`config.mk`:
```
export PLATFORM = ihp-sg13g2
export DESIGN_NAME = cpu_mem_bus_master
export DESIGN_NICKNAME = d
export VERILOG_FILES = /design/src/rtl/cpu_mem_bus_master.sv
export SDC_FILE = /design/constraint.sdc
export NUM_CORES = 1
export LEC_CHECK = 0
export BUFFER_PORTS_ARGS = -buffer_cell sg13g2_buf_2
export CAP_MARGIN = 15
export CORE_AREA = 24 24 205 190
export CTS_CLUSTER_DIAMETER = 120
export DETAILED_ROUTE_END_ITERATION = 6
export DIE_AREA = 0 0 229 214
export GPL_ROUTABILITY_DRIVEN = 0
export HOLD_SLACK_MARGIN = 0.05
export SLEW_MARGIN = 20
export SYNTH_ARGS = -nofsm -noshare
export SYNTH_HDL_FRONTEND = slang
export SYNTH_SLANG_ARGS = --single-unit
```
`constraint.sdc`:
```
create_clock -name clk -period 3.4 [get_ports clk]
set_input_delay 0.17 -clock clk [delete_from_list [all_inputs] [get_ports clk]]
set_output_delay 0.17 -clock clk [all_outputs]
set_load 0.05 [all_outputs]
```
`src/rtl/cpu_mem_bus_master.sv`:
```
// CPU-side initiator for the half-rate test memory bus.
// One request at a time; 32-bit accesses go out as two big-endian 16-bit beats.
module cpu_mem_bus_master #(
    parameter int HOLD_CYCLES = 2,
    parameter int ADDR_WIDTH  = 16
) (
    input  logic                  clk,
    input  logic                  reset,
    input  logic                  req_valid,
    output logic                  req_ready,
    input  logic [ADDR_WIDTH-1:0] req_addr,
    input  logic [1:0]            req_sz,
    input  logic                  req_we,
    input  logic [31:0]           req_wdata,
    output logic                  resp_valid,
    output logic [31:0]           resp_rdata,
    output logic                  resp_err,
    output logic [ADDR_WIDTH-1:0] mem_addr_out,
    output logic [15:0]           mem_write_data_out,
    output logic                  mem_data_acc_sz,
    output logic                  mem_write_data_we,
    input  logic [15:0]           mem_read_data_in
);

    typedef enum logic [1:0] {
        IDLE,
        BEAT,
        CAPTURE,
        RESP
    } state_t;

    localparam logic [1:0] SZ_8   = 2'd0;
    localparam logic [1:0] SZ_16  = 2'd1;
    localparam logic [1:0] SZ_32  = 2'd2;
    localparam logic [1:0] SZ_BAD = 2'd3;

    localparam logic [3:0] HOLD_LAST = 4'(HOLD_CYCLES - 1);

    state_t                state_q, state_d;
    logic [3:0]            hold_q, hold_d;
    logic                  beat_q, beat_d;
    logic                  ready_q;
    logic                  accept;
    logic                  on_bus;
    logic [ADDR_WIDTH-1:0] addr_q;
    logic [ADDR_WIDTH-1:0] last_addr_q;
    logic [ADDR_WIDTH-1:0] beat_off;
    logic [ADDR_WIDTH-1:0] beat_addr;
    logic [1:0]            sz_q;
    logic                  we_q;
    logic [31:0]           wdata_q;
    logic [31:0]           rbuf_q;
    logic [31:0]           rdata_q;
    logic                  err_q;
    logic [31:0]           cap_word;
    logic [15:0]           wr_word;

    // ready_q only rises while parked in IDLE, so it doubles as the IDLE qualifier
    assign accept    = req_valid & ready_q;
    assign on_bus    = (state_q == BEAT) || (state_q == CAPTURE);
    assign beat_off  = beat_q ? ADDR_WIDTH'(2) : '0;
    assign beat_addr = addr_q + beat_off;

    assign req_ready          = ready_q;
    assign resp_valid         = (state_q == RESP);
    assign resp_rdata         = rdata_q;
    assign resp_err           = err_q;
    assign mem_addr_out       = on_bus ? beat_addr : last_addr_q;
    assign mem_write_data_out = wr_word;
    assign mem_data_acc_sz    = (sz_q != SZ_8);
    assign mem_write_data_we  = (state_q == BEAT) & we_q;

    // Sequencer: beat hold counting and beat splitting
    always_comb begin
        state_d = state_q;
        hold_d  = hold_q;
        beat_d  = beat_q;
        unique case (state_q)
            IDLE: begin
                if (accept) begin
                    beat_d  = 1'b0;
                    hold_d  = '0;
                    state_d = (req_sz == SZ_BAD) ? RESP : BEAT;
                end
            end
            BEAT: begin
                if (hold_q == HOLD_LAST) begin
                    hold_d  = '0;
                    state_d = CAPTURE;
                end else begin
                    hold_d = hold_q + 4'd1;
                end
            end
            CAPTURE: begin
                if (sz_q == SZ_32 && !beat_q) begin
                    beat_d  = 1'b1;
                    state_d = BEAT;
                end else begin
                    state_d = RESP;
                end
            end
            RESP: state_d = IDLE;
            default: state_d = IDLE;
        endcase
    end

    // Merge the sampled bus word into the right-justified read result
    always_comb begin
        cap_word = '0;
        unique case (sz_q)
            SZ_8:  cap_word = {24'h0, mem_read_data_in[7:0]};
            SZ_16: cap_word = {16'h0, mem_read_data_in};
            default: begin
                if (beat_q) cap_word = {rbuf_q[31:16], mem_read_data_in};
                else        cap_word = {mem_read_data_in, rbuf_q[15:0]};
            end
        endcase
    end

    // Select the 16-bit write word for the current beat
    always_comb begin
        wr_word = '0;
        unique case (sz_q)
            SZ_8:   wr_word = {8'h0, wdata_q[7:0]};
            SZ_16:  wr_word = wdata_q[15:0];
            SZ_32:  wr_word = beat_q ? wdata_q[15:0] : wdata_q[31:16];
            default: wr_word = '0;
        endcase
    end

    // Control state registers
    always_ff @(posedge clk or posedge reset) begin
        if (reset) begin
            state_q <= IDLE;
            hold_q  <= '0;
            beat_q  <= 1'b0;
            ready_q <= 1'b0;
        end else begin
            state_q <= state_d;
            hold_q  <= hold_d;
            beat_q  <= beat_d;
            ready_q <= (state_d == IDLE);
        end
    end

    // Request latch, read assembly and response registers
    always_ff @(posedge clk or posedge reset) begin
        if (reset) begin
            addr_q      <= '0;
            last_addr_q <= '0;
            sz_q        <= SZ_8;
            we_q        <= 1'b0;
            wdata_q     <= '0;
            rbuf_q      <= '0;
            rdata_q     <= '0;
            err_q       <= 1'b0;
        end else begin
            if (accept) begin
                addr_q  <= req_addr;
                sz_q    <= req_sz;
                we_q    <= req_we;
                wdata_q <= req_wdata;
                rbuf_q  <= '0;
                if (req_sz == SZ_BAD) begin
                    rdata_q <= '0;
                    err_q   <= 1'b1;
                end
            end
            if (on_bus) begin
                last_addr_q <= beat_addr;
            end
            if (state_q == CAPTURE) begin
                rbuf_q <= cap_word;
                if (state_d == RESP) begin
                    rdata_q <= we_q ? 32'h0 : cap_word;
                    err_q   <= 1'b0;
                end
            end
        end
    end

endmodule

```
==> flow_metrics.tcl, run 1 <==
set metrics [dict create \
    status "finished with violations" \
    violations "fanout limit" \
    drc 0 \
    fmax_mhz 509.5 \
    taps 0 \
    vias_per_cell 6.083 \
    area_growth_pct 31.39 \
    portBuffers 138 \
    fillerInstances 1564 \
    antenna_cells 0 \
    num-nets-final 924 \
    antenna_found_initial 0 \
    cp_slowest_stage_delay_ns 0.23 \
    setup.worst_path.start_class "flip-flop" \
    drv_slew 0 \
    grt_max_degree 17 \
    initial_core_util_pct 39.62 \
    worstSetupPathType "reg -> out" \
    cts_buffers 49 \
    p_sw_w 0.002498 \
    first_pass_iters 4 \
    io_pins 139 \
    grt_pass1_wl_mm 40.41 \
    netlist.area_leader.share_pct 58.86 \
    final_core_util_pct 52.05 \
    internal_power_w 0.005406 \
    synth_ff_type "dfrbpq_1" \
    synth.avg_cell_area_um2 19.78 \
    setup_viol 0 \
    grt_overflow_total 0 \
    track_usage_pct 7.256 \
    clock_latency_ns 0.37 \
    syn_area_mm2 0.01165 \
    yosysWarnings 1 \
    synth.area.top_cells "dfrbpq_1 59%, mux2_1 11%, o21ai_1 5.4%" \
    clockPowerShare_pct 25.3 \
    worst_path_most_repeated_cell "buf_1" \
    fp.coreArea_mm2 0.02941 \
    swShare_pct 31.60 \
    end_kind "primary output" \
    critPathMaxFanout 8 \
    cts_tree "built" \
    tightest_slew_ns 0.5133 \
    drt-total-wl_mm 26.56 \
    arrival_ns 1.79 \
    min_period_ns 1.963 \
    skew_ns 0.006661 \
    cp.required_ns 3.23 \
    yosysTopAreaCell "dfrbpq_1" \
    drv_fanout 1 \
    relSlewSlack_pct 79.53 \
    die_h_um 214 \
    hold_viol 0 \
    synthCells 589 \
    critPathSlowestCell "nor2_1" \
    hp-class "in -> reg" \
    rows 43 \
    seq_power_share_pct 43.4 \
    p_leak_nw 1012 \
    ir_drop_mv 8.483 \
    clockBufferDepth 3 \
    r2r_setup_slack_ns 1.78 \
    yosysSeqAreaShare_pct 58.86 \
    drive_gt1_share_pct 22.57 \
    ys_ff_latch 140 \
    antenna_left 0 \
    vias 5256 \
    synth_cell_types 30 \
    fin_crit_sh_pct 57.72 \
    hpwlAfterDp_mm 20.15 \
    holdPathStages 3 \
    p_comb_share_pct 31.2 \
    synth_fp_nets 659 \
    clock-root-buffer "buf_8" \
    clkSinkCount 140 \
    p_per_area_mw_per_mm2 516.3 \
    routedWlPerCell_um 30.74 \
    total_power_w 0.007905 \
    path_clk_slew_ns 0.03 \
    post-cts-setup-buffer-count 0 \
    htreeDepth 5 \
    max-cap-violations 0 \
    rsz0062_at_grt "false" \
    r2r_cells 6 \
    drt_iter0_drc 293 \
    fin_setup_tns_ns 0 \
    fp.dieW_um 229 \
    dieArea_mm2 0.04901 \
    grt_pass1_vias 5625 \
    cp_cell_sequence "buf_1 -> nor2b_1 -> nor2_1 -> buf_1 -> buf_1 -> nand2_1 -> o21ai_1 -> buf_2" \
]
final cells by class:
type | instances | area, µm² | area share [%]
flip-flops and latches | 140 | 6858 | 44.80
multi-input cells | 376 | 4137 | 27.02
clock buffers | 49 | 1504 | 9.825
clock inverters | 12 | 65.32 | 0.4266
inverters | 29 | 159.7 | 1.043
repair buffers | 258 | 2586 | 16.89
sequential cells by signal, indices dropped and copies added (netlist names):
signal / cells
rbuf_q: 32
state_q: 2
wdata_q: 32
resp_rdata: 32
addr_q: 16
sz_q: 2
hold_q: 4
req_ready: 1
last_addr_q: 16
we_q: 1
beat_q: 1
resp_err: 1
cells in the mapped netlist, types with 4 or more instances:
master,count
buf_1,12
or2_1,4
inv_1,28
nand3_1,19
a21o_1,16
buf_4,6
nor4_1,18
xnor2_1,12
nor3_1,7
nand2b_1,4
buf_2,20
nand2_1,79
o21ai_1,69
buf_8,6
nor2_1,6
nand4_1,4
mux2_1,69
a21oi_1,19
dfrbpq_1,140
a22oi_1,16
and2_1,21
metrics by stage:
step / area, µm² / hold WS, ns / cells / worst slack (ns)
final: 15310 / 0.08560 / 864 / 1.437
after global routing: 15310 / 0.07161 / 864 / 1.247
after CTS: 15310 / 0.06583 / 864 / 1.417
after detailed placement: 12910 / 0.2756 / 752 / 1.791
after global placement: 12910 / 0.2719 / 752 / 1.858
after floorplan: 11650 / 0.2614 / 589 / 0.6329
what timing repair did:
item / 4_1_cts / 5_1_grt
gates resized for setup: 0 / 0
endpoints found under the hold margin: 51 / 0
hold buffers: 51 / 0
layout by cell type, fill, tap and decap left out, drive strengths merged:
cell type and instances:
a21o 16, a21oi 19, a22oi 16, and2 21, and4 1, buf 256
dfrbpq 140, dlygate4sd3 51, inv 41, mux2 69, nand2 80, nand2b 5
nand3 19, nand4 4, nor2 8, nor2b 3, nor3 7, nor4 20
o21ai 69, or2 4, xnor2 12, xor2 3
power groups by stage:
stage,clock (W),combinational (W),sequential [W]
finish,0.00200,0.00247,0.00343
global route,0.00210,0.00267,0.00349
CTS,0.00201,0.00249,0.00343
detailed placement,0,0.00244,0.00345
global placement,0,0.00239,0.00342
floorplan,0,0.00171,0.00352
worst max-delay path: cells and delay by family (launching register included):
kind                   cells  cell delay [ns]
and+or+nand+nor            3             0.47
DFF                        1             0.18
buffers and inverters      4             0.71
AOI/OAI and AO/OA          1             0.07
logic make-up (layout without fill, tap and decap cells):
family                 after synthesis  in the layout  share of synthesized area, %
AO/OA/AOI/OAI                      120            120                         10.09
XOR/XNOR                            15             15                         1.869
buffers and inverters               73            348                         5.637
flip-flops                         140            140                         58.86
multiplexers                        69             69                         10.74
AND/OR/NAND/NOR                    172            172                         12.80
worst paths after layout:
check	start	to
setup / recovery	state_q[0]$_DFF_PP0_	mem_addr_out[7]
hold / removal	mem_read_data_in[13]	rbuf_q[29]$_DFFE_PP0P_
max in group asynchronous	reset	last_addr_q[6]$_DFF_PP0_
hold reg to reg	rbuf_q[29]$_DFFE_PP0P_	rbuf_q[29]$_DFFE_PP0P_
min in group asynchronous	reset	resp_rdata[30]$_DFF_PP0_
setup reg to reg	req_ready$_DFF_PP0_	wdata_q[21]$_DFFE_PP0P_
metal layers:
layer,global-route usage [%],up-vias,wire length (µm)
Metal2,18.78,2474,14910
Metal3,11.08,96,11180
Metal4,0,0,479
Metal5,0,-,0
Metal1,-,2686,-
Note: power is estimated with default switching activity, not from simulation.
==> run 2, diff against run 1 <==
==> constraint.sdc (replaced) <==
create_clock -name clk -period 1.76 [get_ports clk]
set_input_delay 0.088 -clock clk [delete_from_list [all_inputs] [get_ports clk]]
set_output_delay 0.088 -clock clk [all_outputs]
set_load 0.05 [all_outputs]
==> run 2 against run 1 <==
The flow still finishes with violations (fanout limit). Highest routed layer unchanged. Flip-flop and latch count did not move. Critical path type unchanged. Largest power group unchanged. Combinational power rose by 96%. Final area up 3.1%. Global-route usage decreased by 0.099 points. Core utilization is 1.6 points higher. First-iteration DRC count fell by 21%. Die area unchanged. Non-clock buffer count is 36 higher. Final cell count grew 4.2%. Register-to-register slack got worse by 1.5 ns.
==> flow_metrics.tcl, run 2 (synthesized netlist as in run 1, its figures left out) <==
set metrics [dict create \
    tightest_slew_ns 0.4084 \
    relSlewSlack_pct 83.71 \
    cp.required_ns 1.67 \
    antenna_left 0 \
    clkSinkCount 140 \
    min_from "req_wdata[6]" \
    fp.dieW_um 229 \
    die_h_um 214 \
    drive_gt1_share_pct 23.22 \
    track_usage_pct 7.157 \
    fp.coreArea_mm2 0.02941 \
    worstSetupPathType "reg -> out" \
    grt_overflow_total 0 \
    final_common_cell "buf_2" \
    fmax_mhz 621.9 \
    grt_pass1_wl_mm 40.02 \
    vias_per_cell 5.908 \
    p_leak_nw 992.8 \
    path_clk_slew_ns 0.02 \
    first_pass_iters 4 \
    taps 0 \
    r2r_setup_slack_ns 0.33 \
    fin_crit_sh_pct 91.36 \
    cts_tree "built" \
    setup.worst_path.start "state_q[0]$_DFF_PP0_" \
    io_pins 139 \
    critPathMaxFanout 8 \
    setup_viol 0 \
    timing.rr.start "beat_q$_DFFE_PP0P_" \
    status "finished with violations" \
    grt_pass1_vias 5761 \
    num-nets-final 960 \
    antenna_found_initial 0 \
    area_growth_pct 35.47 \
    portBuffers 138 \
    drv_fanout 1 \
    hp-class "in -> reg" \
    drc 0 \
    initial_core_util_pct 39.62 \
    antenna_cells 0 \
    hold_viol 0 \
    rows 43 \
    end_kind "primary output" \
    htreeDepth 5 \
    clock_latency_ns 0.37 \
    routedWlPerCell_um 28.91 \
    ir_drop_mv 12.44 \
    hold_slack_ns 0.2712 \
    fin_setup_tns_ns 0 \
    skew_ns 0.006165 \
    dieArea_mm2 0.04901 \
    clockBufferDepth 3 \
    max-cap-violations 0 \
    final_cell_mix "145 x buf_2, 140 x dfrbpq_1, 79 x nand2_1, 76 x buf_1" \
    clock-root-buffer "buf_8" \
    drv_slew 0 \
    multi_input_area_mm2 0.004144 \
    drt-total-wl_mm 26.02 \
    cts_buffers 49 \
    violations "fanout limit" \
    hpwlAfterDp_mm 19.96 \
    grt_max_degree 17 \
    fillerInstances 1530 \
    min_period_ns 1.608 \
    setup.worst_path.start_class "flip-flop" \
    vias 5317 \
    p_per_area_mw_per_mm2 969.5 \
    drt_iter0_drc 231 \
    arrival_ns 1.52 \
    seqCellArea_mm2 0.006858 \
]
[run 2: cell types whose count changed in the layout (fill, tap and decap cells not counted)]
| cell | before | now |
|---|---|---|
| nor2b_1 | 2 | 1 |
| nor2b_2 | 1 | 2 |
| nor2_1 | 6 | 5 |
| inv_1 | 40 | 39 |
| buf_1 | 69 | 76 |
| dlygate4sd3_1 | 51 | 69 |
| buf_4 | 0 | 4 |
| buf_2 | 138 | 145 |
| inv_2 | 1 | 2 |
| nor2_2 | 2 | 3 |
[run 2: layout make-up]
cell class	count	area share, %
sequential	140	43.45
multi-input combinational	376	26.25
timing repair buffer	294	19.33
clock buffer	49	9.529
inverter	29	1.023
clock inverter	12	0.4138
[run 2: what timing repair did]
item | CTS | global route
resized for setup | 1 | 3
pin swaps | 1 | 2
hold buffers | 69 | 0
hold endpoints to repair | 81 | 0
setup buffers | 3 | 3
endpoints found under the setup margin | 6 | 17
[run 2: power by group]
group	internal (W)	switching [W]
sequential	0.00610	0.000506
combinational	0.00171	0.00314
clock	0.00271	0.00114
[run 2: final timing paths]
check,to,cells after the start
hold reg to reg,rbuf_q[26]$_DFFE_PP0P_,2
max in group asynchronous,last_addr_q[4]$_DFF_PP0_,6
setup / recovery,mem_addr_out[15],6
hold / removal,wdata_q[6]$_DFFE_PP0P_,3
setup reg to reg,resp_rdata[11]$_DFF_PP0_,6
min in group asynchronous,resp_rdata[20]$_DFF_PP0_,3
[run 2: metrics by stage]
| step | power, W | cell area, µm² | utilization [%] | std cells | setup slack (ns) |
|---|---|---|---|---|---|
| floorplan | 0.01008 | 11650 | - | 589 | 0.2433 |
| global placement | 0.01125 | 13010 | 44.24 | 764 | 0.3894 |
| finish | 0.01530 | 15790 | 53.67 | 900 | 0.1521 |
| detailed placement | 0.01138 | 13010 | 44.24 | 764 | 0.3419 |
| CTS | 0.01536 | 15740 | 53.52 | 897 | 0.009873 |
| global route | 0.01602 | 15790 | 53.67 | 900 | -0.001242 |
[run 2: per-layer routing]
layer   wire, µm  GRT usage (%)
Metal2     14380          18.21
Metal3     11060          11.01
Metal4       576         0.2070
Metal5         0              0
[run 2: critical path, cell delays in order (launching register included)]
cell	delay (ns)
dfrbpq_1	0.23
nor2b_2	0.18
nor2_2	0.14
buf_2	0.13
buf_1	0.12
o21ai_1	0.16
buf_2	0.19
==> run 3, diff against run 2 <==
--- a/config.mk
+++ b/config.mk
@@ -5,7 +5,7 @@
 export SDC_FILE = /design/constraint.sdc
 export NUM_CORES = 1
 export LEC_CHECK = 0
-export BUFFER_PORTS_ARGS = -buffer_cell sg13g2_buf_2
+export BUFFER_PORTS_ARGS = -buffer_cell sg13g2_buf_4
 export CAP_MARGIN = 15
 export CORE_AREA = 24 24 205 190
 export CTS_CLUSTER_DIAMETER = 120
@@ -13,7 +13,7 @@
 export DIE_AREA = 0 0 229 214
 export GPL_ROUTABILITY_DRIVEN = 0
 export HOLD_SLACK_MARGIN = 0.05
-export SLEW_MARGIN = 20
 export SYNTH_ARGS = -nofsm -noshare
 export SYNTH_HDL_FRONTEND = slang
 export SYNTH_SLANG_ARGS = --single-unit
+export TNS_END_PERCENT = 1
==> run 3 against run 2 <==
The flow still finishes with violations (fanout limit). Count of clock-buffer cells in the layout is the same. Largest cell class unchanged. Core utilization rose by 2.5 points. Critical endpoint is now mem_addr_out[11]. Flip-flop and latch count unchanged. Sequential share of layout area is 1.9 points lower. Setup slack worse by 0.023 ns.
==> flow_metrics.tcl, run 3 (synthesized netlist as in run 1, its figures left out) <==
set metrics [dict create \
    arrival_ns 1.54 \
    skew_ns 0.007320 \
    setup.worst_path.start_class "flip-flop" \
    fin_ws_ns 0.1290 \
    dr_wl_metal3_mm 11.49 \
    worstSetupPathType "reg -> out" \
    tightest_slew_ns 0.4435 \
    p_per_area_mw_per_mm2 953.2 \
    violations "fanout limit" \
    fin_setup_tns_ns 0 \
    initial_core_util_pct 39.62 \
    fp.coreArea_mm2 0.02941 \
    end_kind "primary output" \
    track_usage_pct 7.325 \
    internal_power_w 0.01091 \
    antenna_left 0 \
    drv_slew 0 \
    p_sw_w 0.004836 \
    holdPathStages 2 \
    fmax_mhz 613.1 \
    grt_pass1_wl_mm 40.58 \
    antenna_found_initial 0 \
    clockPowerShare_pct 24.5 \
    cts_buffers 49 \
    swShare_pct 30.72 \
    grt_max_degree 17 \
    path_clk_slew_ns 0.03 \
    clkSinkCount 140 \
    seq_power_share_pct 42.1 \
    p_leak_nw 967.1 \
    die_h_um 214 \
    relSlewSlack_pct 82.31 \
    stdcell_area_mm2 0.01652 \
    fillerInstances 1491 \
    grt_pass1_vias 5651 \
    final_cell_mix "140 x buf_4, 138 x dfrbpq_1, 79 x nand2_1, 78 x buf_1" \
    hpwlAfterDp_mm 20.07 \
    routedWlPerCell_um 29.63 \
    htreeDepth 5 \
    wl_metal2_mm 14.65 \
    num-nets-final 959 \
    vias_per_cell 5.890 \
    placed_cell_area_mm2 0.01376 \
    hold_viol 0 \
    fp.dieW_um 229 \
    drt-total-wl_mm 26.64 \
    dieArea_mm2 0.04901 \
    portBuffers 138 \
    critPathSlowestCell "dfrbpq_2" \
    max-cap-violations 0 \
    io_pins 139 \
    dp_slack_ns 0.3026 \
    antenna_cells 0 \
    hp-class "reg -> reg" \
    routed-wl-metal4_um 493 \
    status "finished with violations" \
    ir_drop_mv 14.44 \
    cp_top_family "buffers and inverters" \
    timing.rr.start "beat_q$_DFFE_PP0P_" \
    r2r-end "resp_rdata[30]$_DFF_PP0_" \
    vias 5295 \
    first_pass_iters 4 \
    r2r_cells 8 \
    min_from "rbuf_q[30]$_DFFE_PP0P_" \
    cp_num_buf_inv 3 \
    rows 43 \
    setup_viol 0 \
    cp_slowest_stage_delay_ns 0.23 \
    min_period_ns 1.631 \
    area_growth_pct 41.75 \
    clock-root-buffer "buf_8" \
    clock_latency_ns 0.37 \
    drc 0 \
    fin_crit_sh_pct 92.67 \
    final_common_cell "buf_4" \
    cp_cell_sequence "nand4_1 -> buf_4 -> buf_2 -> nor4_2 -> xnor2_1 -> o21ai_1 -> buf_4" \
    r2r_setup_slack_ns 0.29 \
    final_core_util_pct 56.15 \
    grt_overflow_total 0 \
    p_comb_share_pct 33.4 \
    drive_gt1_share_pct 23.14 \
    cts_tree "built" \
    critPathMaxFanout 8 \
    clockBufferDepth 3 \
    worst_path_most_repeated_cell "buf_4" \
    cp.required_ns 1.67 \
    taps 0 \
    drt_iter0_drc 250 \
    drv_fanout 1 \
    worstHoldEndpoint "rbuf_q[30]$_DFFE_PP0P_" \
]
## run 3: cell count changes in the layout (fill, tap and decap cells not counted), sizes merged
cell and change:
buf -1
## run 3: timing repair
action	in CTS	in global routing
hold buffers	69	0
gates resized for setup	3	5
pin swaps	1	3
setup buffers	1	4
setup endpoints to repair	21	18
endpoints found under the hold margin	104	0
## run 3: worst max path at each step
stage                                           to  cells past startpoint                 start
after floorplan              addr_q[0]$_DFFE_PP0P_                      1                 reset
after global placement             mem_addr_out[4]                      7  state_q[0]$_DFF_PP0_
after detailed placement  resp_rdata[24]$_DFF_PP0_                      8    beat_q$_DFFE_PP0P_
final                             mem_addr_out[11]                      7    beat_q$_DFFE_PP0P_
after global routing              mem_addr_out[11]                      7    beat_q$_DFFE_PP0P_
after CTS                   mem_write_data_out[12]                      7    beat_q$_DFFE_PP0P_
## run 3: final cells by class
type	count	area [µm²]	area share (%)
inverters	29	161.5	0.9777
clock buffers	49	1504	9.107
flip-flops and latches	140	6862	41.55
multi-input cells	376	4144	25.09
clock inverters	12	65.32	0.3955
repair buffers	293	3779	22.88
## run 3: worst register-to-register path, stage by stage (launching register included)
cell	delay (ns)
dfrbpq_2	0.22
buf_1	0.13
nand2b_2	0.13
o21ai_1	0.18
buf_1	0.19
buf_1	0.13
buf_1	0.17
nor4_1	0.07
a21o_1	0.12
## run 3: power groups by stage
stage,Clock [W],Sequential (W),Combinational (W)
global placement,0,0.00663,0.00506
global route,0.00405,0.00674,0.00566
floorplan,0,0.00678,0.00329
detailed placement,0,0.00666,0.00513
finish,0.00386,0.00663,0.00526
CTS,0.00390,0.00663,0.00527
## run 3: stage by stage
step	total power, W	hold slack (ns)	instances
2_1_floorplan	0.01008	0.2172	589
3_3_place_gp	0.01169	0.2704	764
3_5_place_dp	0.01179	0.2768	764
4_1_cts	0.01580	0.2654	895
5_1_grt	0.01645	0.2647	899
6_report	0.01574	0.2828	899
## run 3: per-layer routing
layer,GRT usage [%],vias to the layer above,part of all wire [%]
Metal4,0.08099,0,1.9
Metal3,11.38,85,43
Metal1,-,2754,-
Metal5,0,-,0
Metal2,18.63,2456,55
